`config.mk`:
```
export PLATFORM = ihp-sg13g2
export DESIGN_NAME = watch_set_ctrl
export DESIGN_NICKNAME = d
export VERILOG_FILES = /design/src/rtl/watch_pkg.sv /design/src/rtl/ms_tick_gen.sv /design/src/rtl/watch_set_ctrl.sv
export SDC_FILE = /design/constraint.sdc
export NUM_CORES = 1
export LEC_CHECK = 0
export ABC_CLOCK_PERIOD_IN_PS = 1200
export BUFFER_PORTS_ARGS = -buffer_cell sg13g2_buf_2
export CAP_MARGIN = 20
export CORE_UTILIZATION = 40
export CTS_CLUSTER_DIAMETER = 150
export DETAILED_ROUTE_END_ITERATION = 7
export PLACE_DENSITY = 0.69
export SYNTH_ARGS = -nofsm -noshare
export SYNTH_HDL_FRONTEND = slang
export SYNTH_HIERARCHICAL = 1
export SYNTH_SLANG_ARGS = --single-unit
```
`constraint.sdc`:
```
create_clock -name clk -period 1.2 [get_ports clk]
set_input_delay 0.06 -clock clk [delete_from_list [all_inputs] [get_ports clk]]
set_output_delay 0.06 -clock clk [all_outputs]
set_load 0.05 [all_outputs]
```
`src/rtl/watch_pkg.sv`:
```
// Shared encodings and timing helpers for the watch time-setting blocks.
package watch_pkg;

  localparam logic [1:0] FIELD_SEC  = 2'b00;
  localparam logic [1:0] FIELD_MIN  = 2'b01;
  localparam logic [1:0] FIELD_HOUR = 2'b10;

  typedef enum logic [1:0] {
    ST_IDLE   = 2'd0,
    ST_SEL    = 2'd1,
    ST_HOLD   = 2'd2,
    ST_REPEAT = 2'd3
  } state_t;

  localparam int unsigned CLK_HZ_DEFAULT = 100_000_000;
  localparam int unsigned MS_DIV         = CLK_HZ_DEFAULT / 1000;
  localparam int unsigned MS_CNT_W       = $clog2(MS_DIV);

  function automatic int unsigned ms_cnt_w(input int unsigned div);
    return (div > 1) ? $clog2(div) : 1;
  endfunction

  // Step the selected field toward hour (up) or toward sec (down), wrapping hour <-> sec.
  function automatic logic [1:0] field_step(input logic [1:0] f, input logic up);
    if (up) return (f == FIELD_HOUR) ? FIELD_SEC : f + 2'd1;
    else    return (f == FIELD_SEC)  ? FIELD_HOUR : f - 2'd1;
  endfunction

endpackage

```
`src/rtl/ms_tick_gen.sv`:
```
// Free-running millisecond prescaler: one-cycle registered pulse every CLK_HZ/1000 clocks.
module ms_tick_gen
  import watch_pkg::*;
#(
  parameter int unsigned CLK_HZ = CLK_HZ_DEFAULT
) (
  input  logic clk,
  input  logic rst,
  output logic tick
);

  localparam int unsigned DIV = CLK_HZ / 1000;
  localparam int unsigned W   = ms_cnt_w(DIV);

  logic [W-1:0] r_cnt;
  logic         r_tick;
  logic         w_wrap;

  assign w_wrap = (r_cnt == W'(DIV - 1));
  assign tick   = r_tick;

  always_ff @(posedge clk) begin
    if (rst) begin
      r_cnt  <= '0;
      r_tick <= 1'b0;
    end else begin
      r_tick <= w_wrap;
      r_cnt  <= w_wrap ? '0 : r_cnt + W'(1);
    end
  end

endmodule

```
`src/rtl/watch_set_ctrl.sv`:
```
// Time-setting sequencer: button edges -> field selection and inc/dec strobes with
// hold-to-repeat, plus a blink enable for the field being edited.
module watch_set_ctrl
  import watch_pkg::*;
#(
  parameter int unsigned CLK_HZ    = 100_000_000,
  parameter int unsigned HOLD_MS   = 500,
  parameter int unsigned REPEAT_MS = 100,
  parameter int unsigned BLINK_MS  = 250
) (
  input  logic       clk,
  input  logic       rst,
  input  logic       set_en,
  input  logic       btnU,
  input  logic       btnD,
  input  logic       btnL,
  input  logic       btnR,
  output logic [1:0] field_sel,
  output logic       inc_pulse,
  output logic       dec_pulse,
  output logic       blink_on,
  output logic       set_active
);

  localparam int unsigned T_MAX = (HOLD_MS > REPEAT_MS) ? HOLD_MS : REPEAT_MS;
  localparam int unsigned TW    = $clog2(T_MAX + 1);
  localparam int unsigned BW    = $clog2(BLINK_MS + 1);

  logic w_tick;

  ms_tick_gen #(.CLK_HZ(CLK_HZ)) u_ms_tick (
    .clk  (clk),
    .rst  (rst),
    .tick (w_tick)
  );

  state_t        r_state, w_state_n;
  logic          r_dir_up, w_dir_up_n;
  logic [TW-1:0] r_tcnt, w_tcnt_n, w_tcnt_inc, w_tlim;
  logic [BW-1:0] r_bcnt, w_bcnt_n, w_bcnt_inc;
  logic [3:0]    r_btn, w_btn, w_rise;
  logic [1:0]    w_field_n;
  logic          w_inc_n, w_dec_n, w_active_n, w_force, w_held, w_blink_n;

  // Button vector order: {U, D, L, R}
  assign w_btn      = {btnU, btnD, btnL, btnR};
  assign w_rise     = w_btn & ~r_btn;
  assign w_held     = r_dir_up ? btnU : btnD;
  assign w_tlim     = (r_state == ST_REPEAT) ? TW'(REPEAT_MS) : TW'(HOLD_MS);
  assign w_tcnt_inc = (r_tcnt == '1) ? r_tcnt : r_tcnt + TW'(1);
  assign w_bcnt_inc = (r_bcnt == '1) ? r_bcnt : r_bcnt + BW'(1);

  always_comb begin
    w_state_n  = r_state;
    w_dir_up_n = r_dir_up;
    w_tcnt_n   = r_tcnt;
    w_field_n  = field_sel;
    w_inc_n    = 1'b0;
    w_dec_n    = 1'b0;
    w_active_n = 1'b1;
    w_force    = 1'b0;
    if (!set_en) begin
      w_state_n  = ST_IDLE;
      w_active_n = 1'b0;
      w_force    = 1'b1;
    end else begin
      case (r_state)
        ST_IDLE: begin
          w_state_n = ST_SEL;
          w_field_n = FIELD_SEC;
          w_tcnt_n  = '0;
          w_force   = 1'b1;
        end
        ST_SEL: begin
          if (w_rise[3] || w_rise[2]) begin
            w_dir_up_n = w_rise[3];
            w_inc_n    = w_rise[3];
            w_dec_n    = ~w_rise[3];
            w_state_n  = ST_HOLD;
            w_tcnt_n   = '0;
            w_force    = 1'b1;
          end else if (!btnU && !btnD && (w_rise[1] ^ w_rise[0])) begin
            w_field_n = field_step(field_sel, w_rise[1]);
            w_force   = 1'b1;
          end
        end
        ST_HOLD, ST_REPEAT: begin
          if (!w_held) begin
            w_state_n = ST_SEL;
          end else if (w_tick) begin
            if (w_tcnt_inc >= w_tlim) begin
              w_inc_n   = r_dir_up;
              w_dec_n   = ~r_dir_up;
              w_state_n = ST_REPEAT;
              w_tcnt_n  = '0;
              w_force   = 1'b1;
            end else begin
              w_tcnt_n = w_tcnt_inc;
            end
          end
        end
        default: w_state_n = ST_IDLE;
      endcase
    end
  end

  // Any strobe, field change, entry or exit restarts the blink phase with the field visible.
  always_comb begin
    w_blink_n = blink_on;
    w_bcnt_n  = r_bcnt;
    if (w_force) begin
      w_blink_n = 1'b1;
      w_bcnt_n  = '0;
    end else if (w_tick) begin
      if (w_bcnt_inc >= BW'(BLINK_MS)) begin
        w_blink_n = ~blink_on;
        w_bcnt_n  = '0;
      end else begin
        w_bcnt_n = w_bcnt_inc;
      end
    end
  end

  always_ff @(posedge clk) begin
    if (rst) begin
      r_state    <= ST_IDLE;
      r_dir_up   <= 1'b0;
      r_tcnt     <= '0;
      r_bcnt     <= '0;
      r_btn      <= '0;
      field_sel  <= FIELD_SEC;
      inc_pulse  <= 1'b0;
      dec_pulse  <= 1'b0;
      blink_on   <= 1'b1;
      set_active <= 1'b0;
    end else begin
      r_state    <= w_state_n;
      r_dir_up   <= w_dir_up_n;
      r_tcnt     <= w_tcnt_n;
      r_bcnt     <= w_bcnt_n;
      r_btn      <= w_btn;
      field_sel  <= w_field_n;
      inc_pulse  <= w_inc_n;
      dec_pulse  <= w_dec_n;
      blink_on   <= w_blink_n;
      set_active <= w_active_n;
    end
  end

endmodule
```
==> metrics.md, run 1 <==
| Metric | Value |
|---|---|
| Status | `finished with violations` |
| Failing checks | `setup timing` |
| WP data arrival | `1.34 ns` |
| Crit path cell chain | `and3_1 -> mux2_1 -> o21ai_1 -> a21oi_2 -> nor3_2 -> buf_8 -> nand3b_1` |
| Reg clk slew, reported paths | `0.05 ns` |
| Multi-input gate area | `2570 um^2` |
| Detailed placement HPWL | `6310 um` |
| Top_reg_cell synth | `dfrbpq_1` |
| First-pass GRT wire length | `14000 um` |
| Slew Viols, Final | `0` |
| Clk sinks | `48` |
| Critical path buffers and inverters | `1` |
| Clock tree buffer depth | `2` |
| Crit path capture type | `flop` |
| Post-Syn Area | `5130 um^2` |
| Share of the clock period used by the worst path | `1.02` |
| Proportion of layout cells with a drive suffix above 1 | `0.139` |
| Die area | `22000 um^2` |
| DR WL Metal3 | `3510 um` |
| Final WL | `8300 um` |
| Die Y | `148 um` |
| Max-slew headroom | `0.903` |
| PnR worst setup slack | `-0.0284 ns` |
| Root Buffer | `buf_4` |
| YS warnings | `4` |
| Crit path launch type | `flop` |
| DR WL/cell | `19.0 um` |
| Leakage | `409 nW` |
| Clk_skew | `0.00740 ns` |
| Largest net degree at the start of global routing | `9` |
| DRC errors left | `0` |
| DRT Pass-1 Iters | `4` |
| Worst min path class | `in2reg` |
| Max Clock Freq | `814 MHz` |
| Antenna violations before repair | `0` |
| PwrDens | `478 nW/um^2` |
| Skew-Pair Late Insertion Delay | `0.23 ns` |
| Setup_tns | `-0.0776 ns` |
| I/O pins | `13` |
| Mean Syn Cell Area | `15.7 um^2` |
| IO buf count | `12` |
| CP max stage delay | `0.21 ns` |
| Placed instance count | `410` |
| # setup viols final | `5` |
| Vias per Instance | `5.63` |
| Pins over their fanout limit | `0` |
| Top delay family on crit path | `simple AND/OR/NAND/NOR gates` |
| CTS Buf Count | `9` |
| Post-layout minimum cycle time | `1.23 ns` |
| Final std cells w/o fill | `438` |
| WL Metal2 | `4590 um` |
| Setup Crit Path Kind | `reg2reg` |
| FILL cells | `763` |
| Core Rows | `29` |
| Final GP Congestion | `0.462` |
| Antenna cells | `0` |
| Overflow after GRT | `0` |
| Die Span X | `148 um` |
| Yosys cell types | `35` |
| Well Taps | `0` |
| Nets | `447` |
| Synth Register Bits | `48` |
| Vias in the first global route | `2489` |
| Post-Synthesis Cells | `328` |
| TritonCTS clock tree | `built` |
| Depth of the CTS H-tree | `3` |
| Starting DRT DRC Count | `150` |
| Worst EP required | `1.31 ns` |
| Slowest CP cell | `dfrbpq_2` |
| Antenna Nets Post-Route | `0` |
| Metal4 wire len | `197 um` |
| Core Area | `12400 um^2` |
| Max IR drop VDD | `0.00568 V` |
| Register area share after synthesis | `0.458` |
| Worst Tran Pin Value | `0.244 ns` |
| Final Hold Vio Count | `0` |
| DR vias | `2466` |
| Area grow syn2layout | `19.0%` |
| GRT Util Overall | `0.0543` |
| CP max FO | `8` |
| Initial Util | `0.415` |
| Max-Cap Viols | `0` |
| RSZ-0062 raised after global routing | `true` |
| Reg area | `2360 um^2` |
==> Yosys cell counts, types with 3 or more instances <==
cell type | number | area [um^2]
and3_1 | 8 | 102
a21o_1 | 11 | 140
inv_1 | 11 | 59.9
and2_1 | 12 | 109
nor3_1 | 15 | 136
o21ai_1 | 23 | 209
nand2_1 | 21 | 152
buf_1 | 5 | 36.3
a21oi_1 | 22 | 200
nor2_1 | 37 | 269
nor2b_1 | 12 | 109
nand2b_1 | 9 | 81.6
nand3_1 | 21 | 191
xor2_1 | 13 | 189
xnor2_1 | 4 | 58.1
and4_1 | 5 | 72.6
buf_4 | 3 | 43.5
buf_2 | 3 | 27.2
or3_1 | 4 | 50.8
a221oi_1 | 4 | 58.1
dfrbpq_1 | 48 | 2350
a22oi_1 | 4 | 43.4
nand4_1 | 12 | 131
buf_8 | 4 | 94.3
==> path summary, 6_finish.rpt <==
path | from | endpoint | slack [ns] | cells past startpoint
setup / recovery | r_tcnt[1]$_SDFFE_PP0P_ | blink_on$_SDFFE_PP1P_ | -0.03 | 7
hold / removal | btnD | dec_pulse$_SDFF_PP0_ | 0.07 | 3
setup reg to reg | r_tcnt[1]$_SDFFE_PP0P_ | blink_on$_SDFFE_PP1P_ | -0.03 | 7
hold reg to reg | u_ms_tick/r_cnt[16]$_SDFF_PP0_ | u_ms_tick/r_cnt[16]$_SDFF_PP0_ | 0.32 | 2
==> layout make-up <==
class,instances,share of cell area
clock buffers,9,0.0214
inverters,11,0.00980
multi-input cells,252,0.420
flip-flops and latches,48,0.387
tie cells,48,0.0570
repair buffers,70,0.105
==> registers in the layout, indices dropped and copies added (netlist names), 2 cells and up <==
| name | cells |
|---|---|
| r_bcnt | 8 |
| field_sel | 2 |
| u_ms_tick/r_cnt | 17 |
| r_btn | 4 |
| r_state | 2 |
| r_tcnt | 9 |
==> tightest hold or removal path, cell delays in order <==
cell and delay, ns:
buf_2 0.08, nand3_1 0.05, o21ai_1 0.06
==> cell families (layout without fill, tap and decap cells) <==
logic type / count (synthesis) / in the layout / synth area share
AO/OA/AOI/OAI: 66 / 66 / 0.132
XOR/XNOR: 17 / 17 / 0.0481
buffers and inverters: 26 / 90 / 0.0509
flip-flops: 48 / 48 / 0.458
multiplexers: 2 / 2 / 0.00742
other: 2 / 48 / 0.00283
AND/OR/NAND/NOR: 167 / 167 / 0.301
==> repair_timing <==
action                                 in CTS  in global routing
hold buffers                                2                  2
resized for setup                          15                  8
setup buffers                              11                  4
setup endpoints to repair                  20                 23
pin swaps                                  16                 19
endpoints found under the hold margin       2                  2
==> stage by stage <==
stage | util | hold slack (ns) | setup slack, ns | cell area, um^2 | total power [mW]
floorplan | - | 0.116 | 0.0320 | 5470 | 2.30
global placement | 0.462 | 0.221 | -0.0592 | 5710 | 2.33
detailed placement | 0.462 | 0.223 | -0.0951 | 5710 | 2.33
CTS | 0.486 | 0.00599 | -0.0407 | 6010 | 2.94
global route | 0.494 | 0.0653 | -0.113 | 6110 | 3.02
finish | 0.494 | 0.0653 | -0.0284 | 6110 | 2.92
==> cell usage in the layout (no fill, tap or decap), drive strengths merged, types with 4 or more instances in the layout <==
cell type    netlist  layout
buf               15      75
tiehi              2      48
dfrbpq            48      48
nor2              37      37
a21oi             24      24
o21ai             23      23
nand3             21      21
nand2             21      21
nor3              16      16
xor2              13      13
nand4             12      12
nor2b             12      12
and2              12      12
inv               11      11
a21o              11      11
nand2b            10      10
and3               9       9
and4               7       7
a221oi             4       4
or3                4       4
xnor2              4       4
a22oi              4       4
dlygate4sd3        0       4
==> report_power, final <==
group	internal [mW]	switching [mW]	total, mW
sequential	2.18	0.00824	2.18
combinational	0.0496	0.0800	0.130
clock	0.276	0.333	0.609
==> per-layer routing <==
metal	track usage	share of wire	vias up
Metal5	0	0	-
Metal4	0	0.024	0
Metal3	0.0842	0.42	34
Metal2	0.139	0.55	1074
Metal1	-	-	1358
(Power assumes the default switching activity.)
==> run 2, diff against run 1 <==
- ABC_CLOCK_PERIOD_IN_PS: 1200 -> 1050
- clock period: 1.2 -> 1.05 ns (I/O delays scaled with it)
==> metrics.md, run 2 (synthesized netlist as in run 1, its figures left out) <==
| Metric | Value |
|---|---|
| Status | `finished with violations` |
| Failing checks | `setup timing` |
| Core Area | `12400 um^2 (unchanged)` |
| DR WL/cell | `18.4 um (-2.7%)` |
| DRT Pass-1 Iters | `4 (unchanged)` |
| Top flop regs | `u_ms_tick/r_cnt (17), r_tcnt (9), r_bcnt (8)` |
| Well Taps | `0 (unchanged)` |
| Final core utilization | `0.548 (+0.0540)` |
| Reg clk slew, reported paths | `0.05 ns (about the same)` |
| Skew-Pair Late Insertion Delay | `0.23 ns (about the same)` |
| Die area | `22000 um^2 (unchanged)` |
| CTS Buf Count | `9 (unchanged)` |
| Reg area | `2380 um^2 (+0.54%)` |
| WP data arrival | `1.41 ns (+0.07 ns)` |
| Overflow after GRT | `0 (unchanged)` |
| Critical path buffers and inverters | `2 (+1)` |
| Worst Hold Depth | `3 (unchanged)` |
| Placed inst area | `6110 um^2 (+7.1%)` |
| Crit path cell chain | `and4_2 -> nand4_1 -> and3_2 -> a21oi_2 -> buf_1 -> o21ai_1 -> buf_2 -> nor3_1` |
| RSZ-0062 raised after global routing | `true` |
| Worst min path class | `in2reg` |
| CP max FO | `4 (-4)` |
| Initial Util | `0.415 (unchanged)` |
| Detailed placement HPWL | `6880 um (+9.0%)` |
| Largest register FFs | `17 (unchanged)` |
| Multi-input gate area | `2650 um^2 (+3.2%)` |
| Root Buffer | `buf_4` |
| Clock tree buffer depth | `2 (unchanged)` |
| Depth of the CTS H-tree | `3 (unchanged)` |
| DR vias | `2725 (+11%)` |
| Final GP Congestion | `0.471 (+1.9%)` |
| Largest Register | `u_ms_tick/r_cnt` |
| Proportion of layout cells with a drive suffix above 1 | `0.197 (+0.0575)` |
| Reg2Reg Depth | `8 (+1)` |
| Worst hold start | `btnD` |
| Slowest CP cell | `and4_2` |
| Antenna Nets Post-Route | `0 (unchanged)` |
| Starting DRT DRC Count | `233 (+55%)` |
| Worst Tran Pin Value | `0.227 ns (-0.0165 ns)` |
| Clk sinks | `48 (unchanged)` |
| Pins over their fanout limit | `0 (unchanged)` |
| Leakage | `374 nW (-8.5%)` |
| Die Span X | `148 um (unchanged)` |
| Commonest non-fill, non-tap cells in the layout | `buf_1, tiehi, dfrbpq_1, buf_2, o21ai_1` |
| Area grow syn2layout | `32.0%` |
| Antenna cells | `0 (unchanged)` |
| Origin of the critical flop-to-flop path | `r_tcnt[3]$_SDFFE_PP0P_` |
| Antenna violations before repair | `0 (unchanged)` |
| Nets | `500 (+12%)` |
| Largest net degree at the start of global routing | `9 (unchanged)` |
| Die Y | `148 um (unchanged)` |
| Slew Viols, Final | `0 (unchanged)` |
| TritonCTS clock tree | `built` |
| Worst EP required | `1.15 ns (-0.16 ns)` |
| CP max stage delay | `0.22 ns (about the same)` |
| Max Clock Freq | `762 MHz (-6.4%)` |
| # setup viols final | `21 (+16)` |
| Final Hold Vio Count | `0 (unchanged)` |
| PnR worst setup slack | `-0.263 ns (-0.235 ns)` |
| Hold EP | `r_btn[2]$_SDFF_PP0_` |
| Reg2Reg Setup Slack | `-0.26 ns (-0.23 ns)` |
| First-pass GRT wire length | `15100 um (+7.4%)` |
| Clk_skew | `0.00616 ns (-0.00124 ns)` |
| IO buf count | `12 (unchanged)` |
| Max-Cap Viols | `0 (unchanged)` |
| GRT Util Overall | `0.0585 (+0.00421)` |
| PwrDens | `516 nW/um^2 (+7.8%)` |
| Crit path launch type | `flop` |
| Share of the clock period used by the worst path | `1.25 (+0.227)` |
| Vias in the first global route | `2732 (+9.8%)` |
| Hold_ws | `0.0694 ns (+0.00409 ns)` |
| I/O pins | `13 (unchanged)` |
| Crit path capture type | `flop` |
| Tot Pwr | `3.50 mW (+20%)` |
| Setup_tns | `-4.00 ns (-3.92 ns)` |
| Max-slew headroom | `0.909 (+0.00658)` |
| Core Rows | `29 (unchanged)` |
| Vias per Instance | `5.47 (-2.8%)` |
| DRC errors left | `0 (unchanged)` |
| Fin area | `6780 um^2 (+11%)` |
| Setup Crit Path Kind | `reg2reg` |
| Top delay family on crit path | `simple AND/OR/NAND/NOR gates` |
| Commonest non-fill, non-tap cell in the layout | `buf_1` |
| Reg-to-Reg End | `r_tcnt[1]$_SDFFE_PP0P_` |
| Max IR drop VDD | `0.00613 V (+7.8%)` |
| FILL cells | `728 (-4.6%)` |
| Post-layout minimum cycle time | `1.31 ns (+0.0845 ns)` |
| Final WL | `9180 um (+11%)` |
-- run 2: area by class of cell --
type / instances / share of cell area
flip-flops and latches: 48 / 0.351
multi-input cells: 252 / 0.391
inverters: 11 / 0.0110
clock buffers: 16 / 0.0268
tie cells: 48 / 0.0514
repair buffers: 123 / 0.169
-- run 2: worst reg2reg max path, stage delays in order, from the launching register on --
cell and delay [ns]:
dfrbpq_2 0.20, and4_2 0.22, nand4_1 0.16, and3_2 0.16, a21oi_2 0.09, buf_1 0.09, o21ai_1 0.06, buf_2 0.10
nor3_1 0.10
-- run 2: metrics by stage --
| stage | std cells | setup WS, ns |
|---|---|---|
| after floorplan | 374 | -0.113 |
| after global placement | 463 | -0.174 |
| after detailed placement | 463 | -0.200 |
| after CTS | 486 | -0.212 |
| after global routing | 498 | -0.310 |
| final | 498 | -0.263 |
-- run 2: power breakdown --
group | switching, mW | internal [mW] | total, mW
Sequential | 0.00624 | 2.49 | 2.49
Clock | 0.414 | 0.390 | 0.805
Combinational | 0.112 | 0.0865 | 0.199
-- run 2: per-layer routing --
layer | wire length (um) | vias to the layer above | GRT usage | part of all wire
Metal1 | - | 1475 | - | -
Metal2 | 5060 | 1193 | 0.153 | 0.55
Metal3 | 3810 | 54 | 0.0882 | 0.42
Metal4 | 289 | 3 | 0 | 0.031
Metal5 | 20 | - | 0 | 0.0022
-- run 2: worst max-delay path by stage --
stage                      startpoint                      to  slack, ns  cells after the start
2_1_floorplan  r_tcnt[0]$_SDFFE_PP0P_   blink_on$_SDFFE_PP1P_      -0.11                      6
3_3_place_gp   r_tcnt[3]$_SDFFE_PP0P_  r_tcnt[4]$_SDFFE_PP0P_      -0.17                      8
3_5_place_dp   r_tcnt[5]$_SDFFE_PP0P_  r_tcnt[1]$_SDFFE_PP0P_      -0.20                      7
4_1_cts        r_tcnt[2]$_SDFFE_PP0P_  r_tcnt[6]$_SDFFE_PP0P_      -0.21                      7
5_1_grt        r_tcnt[3]$_SDFFE_PP0P_  r_tcnt[5]$_SDFFE_PP0P_      -0.31                      8
6_report       r_tcnt[3]$_SDFFE_PP0P_  r_tcnt[1]$_SDFFE_PP0P_      -0.26                      8
-- run 2: repair_timing --
action | 4_1_cts | 5_1_grt
endpoints found under the hold margin | 3 | 0
hold buffers | 3 | 0
setup buffers | 5 | 12
setup endpoints to repair | 25 | 39
pin swaps | 21 | 32
gates resized for setup | 18 | 45
==> run 3, diff against run 2 <==
- ABC_CLOCK_PERIOD_IN_PS: 1050 -> 1100
- SLEW_MARGIN: default -> 20
- clock period: 1.05 -> 1.1 ns (I/O delays scaled with it)
==> metrics.md, run 3 (synthesized netlist as in run 1, its figures left out) <==
| Metric | Value |
|---|---|
| Worst min path class | `in2reg` |
| Vias per Instance | `5.49 (+0.36%)` |
| Nets | `476 (-4.8%)` |
| DRT Pass-1 Iters | `4 (unchanged)` |
| Reg clk slew, reported paths | `0.05 ns (about the same)` |
| IO buf count | `12 (unchanged)` |
| Origin of the critical flop-to-flop path | `r_tcnt[0]$_SDFFE_PP0P_` |
| Final std cells w/o fill | `474 (-4.8%)` |
| WP data arrival | `1.39 ns (-0.02 ns)` |
| Critical path's most frequent cell | `buf_2` |
| Metal4 wire len | `172 um (-40%)` |
| Root Buffer | `buf_4` |
| Setup Crit Path Kind | `reg2reg` |
| Die Y | `148 um (unchanged)` |
| CP max FO | `5 (+1)` |
| Clock tree buffer depth | `2 (unchanged)` |
| Pins over their fanout limit | `0 (unchanged)` |
| TritonCTS clock tree | `built` |
| Slew Viols, Final | `0 (unchanged)` |
| Slowest CP cell | `dfrbpq_2` |
| DR WL/cell | `18.4 um (-0.36%)` |
| Area grow syn2layout | `24.6%` |
| Clk sinks | `48 (unchanged)` |
| Crit path capture type | `flop` |
| Starting DRT DRC Count | `265 (+14%)` |
| Max-slew headroom | `0.920 (+0.0105)` |
| CP max stage delay | `0.21 ns (about the same)` |
| Hold_ws | `0.0617 ns (-0.00770 ns)` |
| Reg2Reg Setup Slack | `-0.18 ns (+0.08 ns)` |
| Max Clock Freq | `782 MHz (+2.6%)` |
| Final Hold Vio Count | `0 (unchanged)` |
| Skew-Pair Late Insertion Delay | `0.23 ns (about the same)` |
| Reg-to-Reg End | `r_tcnt[2]$_SDFFE_PP0P_` |
| Final core utilization | `0.518 (-0.0305)` |
| Worst Hold Depth | `3 (unchanged)` |
| Worst setup endpoint | `r_tcnt[2]$_SDFFE_PP0P_` |
| Max-Cap Viols | `0 (unchanged)` |
| Share of the clock period used by the worst path | `1.16 (-0.0872)` |
| Status | `finished with violations` |
| Antenna cells | `0 (unchanged)` |
| Largest Register | `u_ms_tick/r_cnt` |
| Proportion of layout cells with a drive suffix above 1 | `0.143 (-0.0533)` |
| Core Rows | `29 (unchanged)` |
| Final GP Congestion | `0.466 (-1.1%)` |
| Worst Tran Pin Value | `0.201 ns (-0.0263 ns)` |
| Die Span X | `148 um (unchanged)` |
| Core Area | `12400 um^2 (unchanged)` |
| Die area | `22000 um^2 (unchanged)` |
| Leakage | `395 nW (+5.5%)` |
| Largest net degree at the start of global routing | `9 (unchanged)` |
| GRT Util Overall | `0.0574 (-0.00110)` |
| Crit path launch type | `flop` |
| Max IR drop VDD | `0.00554 V (-9.6%)` |
| Commonest non-fill, non-tap cells in the layout | `buf_1, tiehi, dfrbpq_1, nor2_1, buf_2` |
| Vias in the first global route | `2662 (-2.6%)` |
| Antenna violations before repair | `0 (unchanged)` |
| Reg2Reg Depth | `8 (unchanged)` |
| Clk_skew | `0.00682 ns (+0.000663 ns)` |
| I/O pins | `13 (unchanged)` |
| Antenna Nets Post-Route | `0 (unchanged)` |
| Largest register FFs | `17 (unchanged)` |
| Worst EP required | `1.21 ns (+0.06 ns)` |
| Placed instance count | `443 (-4.3%)` |
| Well Taps | `0 (unchanged)` |
| WL Metal2 | `4650 um (-8.0%)` |
| DR vias | `2603 (-4.5%)` |
| Top delay family on crit path | `buffers and inverters` |
| Initial Util | `0.415 (unchanged)` |
| PwrDens | `517 nW/um^2 (+0.24%)` |
| Critical path buffers and inverters | `3 (+1)` |
| Final WL | `8710 um (-5.2%)` |
| Depth of the CTS H-tree | `3 (unchanged)` |
| RSZ-0062 raised after global routing | `true` |
| PnR worst setup slack | `-0.180 ns (+0.0834 ns)` |
| Crit path cell chain | `nand4_1 -> buf_2 -> buf_2 -> nor3_1 -> buf_2 -> a21oi_1 -> a221oi_1 -> a21o_1` |
| CTS Buf Count | `9 (unchanged)` |
| Top flop regs | `u_ms_tick/r_cnt (17), r_tcnt (9), r_bcnt (8)` |
| DR WL Metal3 | `3880 um (+1.8%)` |
| Worst Setup SP | `r_tcnt[0]$_SDFFE_PP0P_` |
| First-pass GRT wire length | `14800 um (-2.1%)` |
| Commonest non-fill, non-tap cell in the layout | `buf_1` |
| Failing checks | `setup timing` |
| Critical path depth | `8 (unchanged)` |
| DRC errors left | `0 (unchanged)` |
| Detailed placement HPWL | `6650 um (-3.3%)` |
| Overflow after GRT | `0 (unchanged)` |
| # setup viols final | `21 (unchanged)` |
| Post-layout minimum cycle time | `1.28 ns (-0.0334 ns)` |
run 3: layout make-up:
class                      instances  area, um^2
timing repair buffer              99         858
multi-input combinational        252        2590
clock buffer                      16         181
fill                             734        5970
tie                               48         348
inverter                          11        59.9
sequential                        48        2360
run 3: repair_timing:
| action | CTS | global route |
|---|---|---|
| endpoints found under the setup margin | 21 | 37 |
| endpoints found under the hold margin | 5 | 0 |
| gates resized for setup | 14 | 12 |
| hold buffers | 5 | 0 |
| setup buffers | 5 | 5 |
| pin swaps | 14 | 10 |
run 3: through the flow:
stage	area (um^2)	setup TNS, ns	total power [mW]	worst slack (ns)
floorplan	5480	-0.225	2.51	-0.0627
detailed placement	5940	-2.53	2.55	-0.177
global route	6400	-4.12	3.43	-0.256
finish	6400	-2.53	3.31	-0.180
global placement	5940	-1.25	2.55	-0.120
CTS	6310	-2.48	3.34	-0.153
run 3: worst min-delay path by stage:
stage                                          to  slack, ns  startpoint
floorplan           u_ms_tick/r_cnt[3]$_SDFF_PP0_       0.11         rst
detailed placement            r_btn[1]$_SDFF_PP0_       0.22        btnL
global route                r_dir_up$_SDFFE_PP0P_       0.03      set_en
finish                      r_dir_up$_SDFFE_PP0P_       0.06      set_en
global placement              r_btn[1]$_SDFF_PP0_       0.22        btnL
CTS                         r_dir_up$_SDFFE_PP0P_       0.04      set_en
run 3: power by group:
part | switching, mW | internal (mW)
Clock | 0.399 | 0.372
Sequential | 0.00796 | 2.37
Combinational | 0.0934 | 0.0649
run 3: worst register-to-register path, delay by kind of cell (launching register included):
family / cells / stage delay, ns
AO/OA/AOI/OAI: 3 / 0.31
buffers and inverters: 3 / 0.37
flip-flops: 1 / 0.21
AND/OR/NAND/NOR: 2 / 0.27
run 3: routing by layer:
layer,vias up,GRT usage,share of wire
Metal4,0,0,0.020
Metal2,1140,0.143,0.53
Metal5,-,0,0
Metal3,36,0.0921,0.45
Metal1,1427,-,-
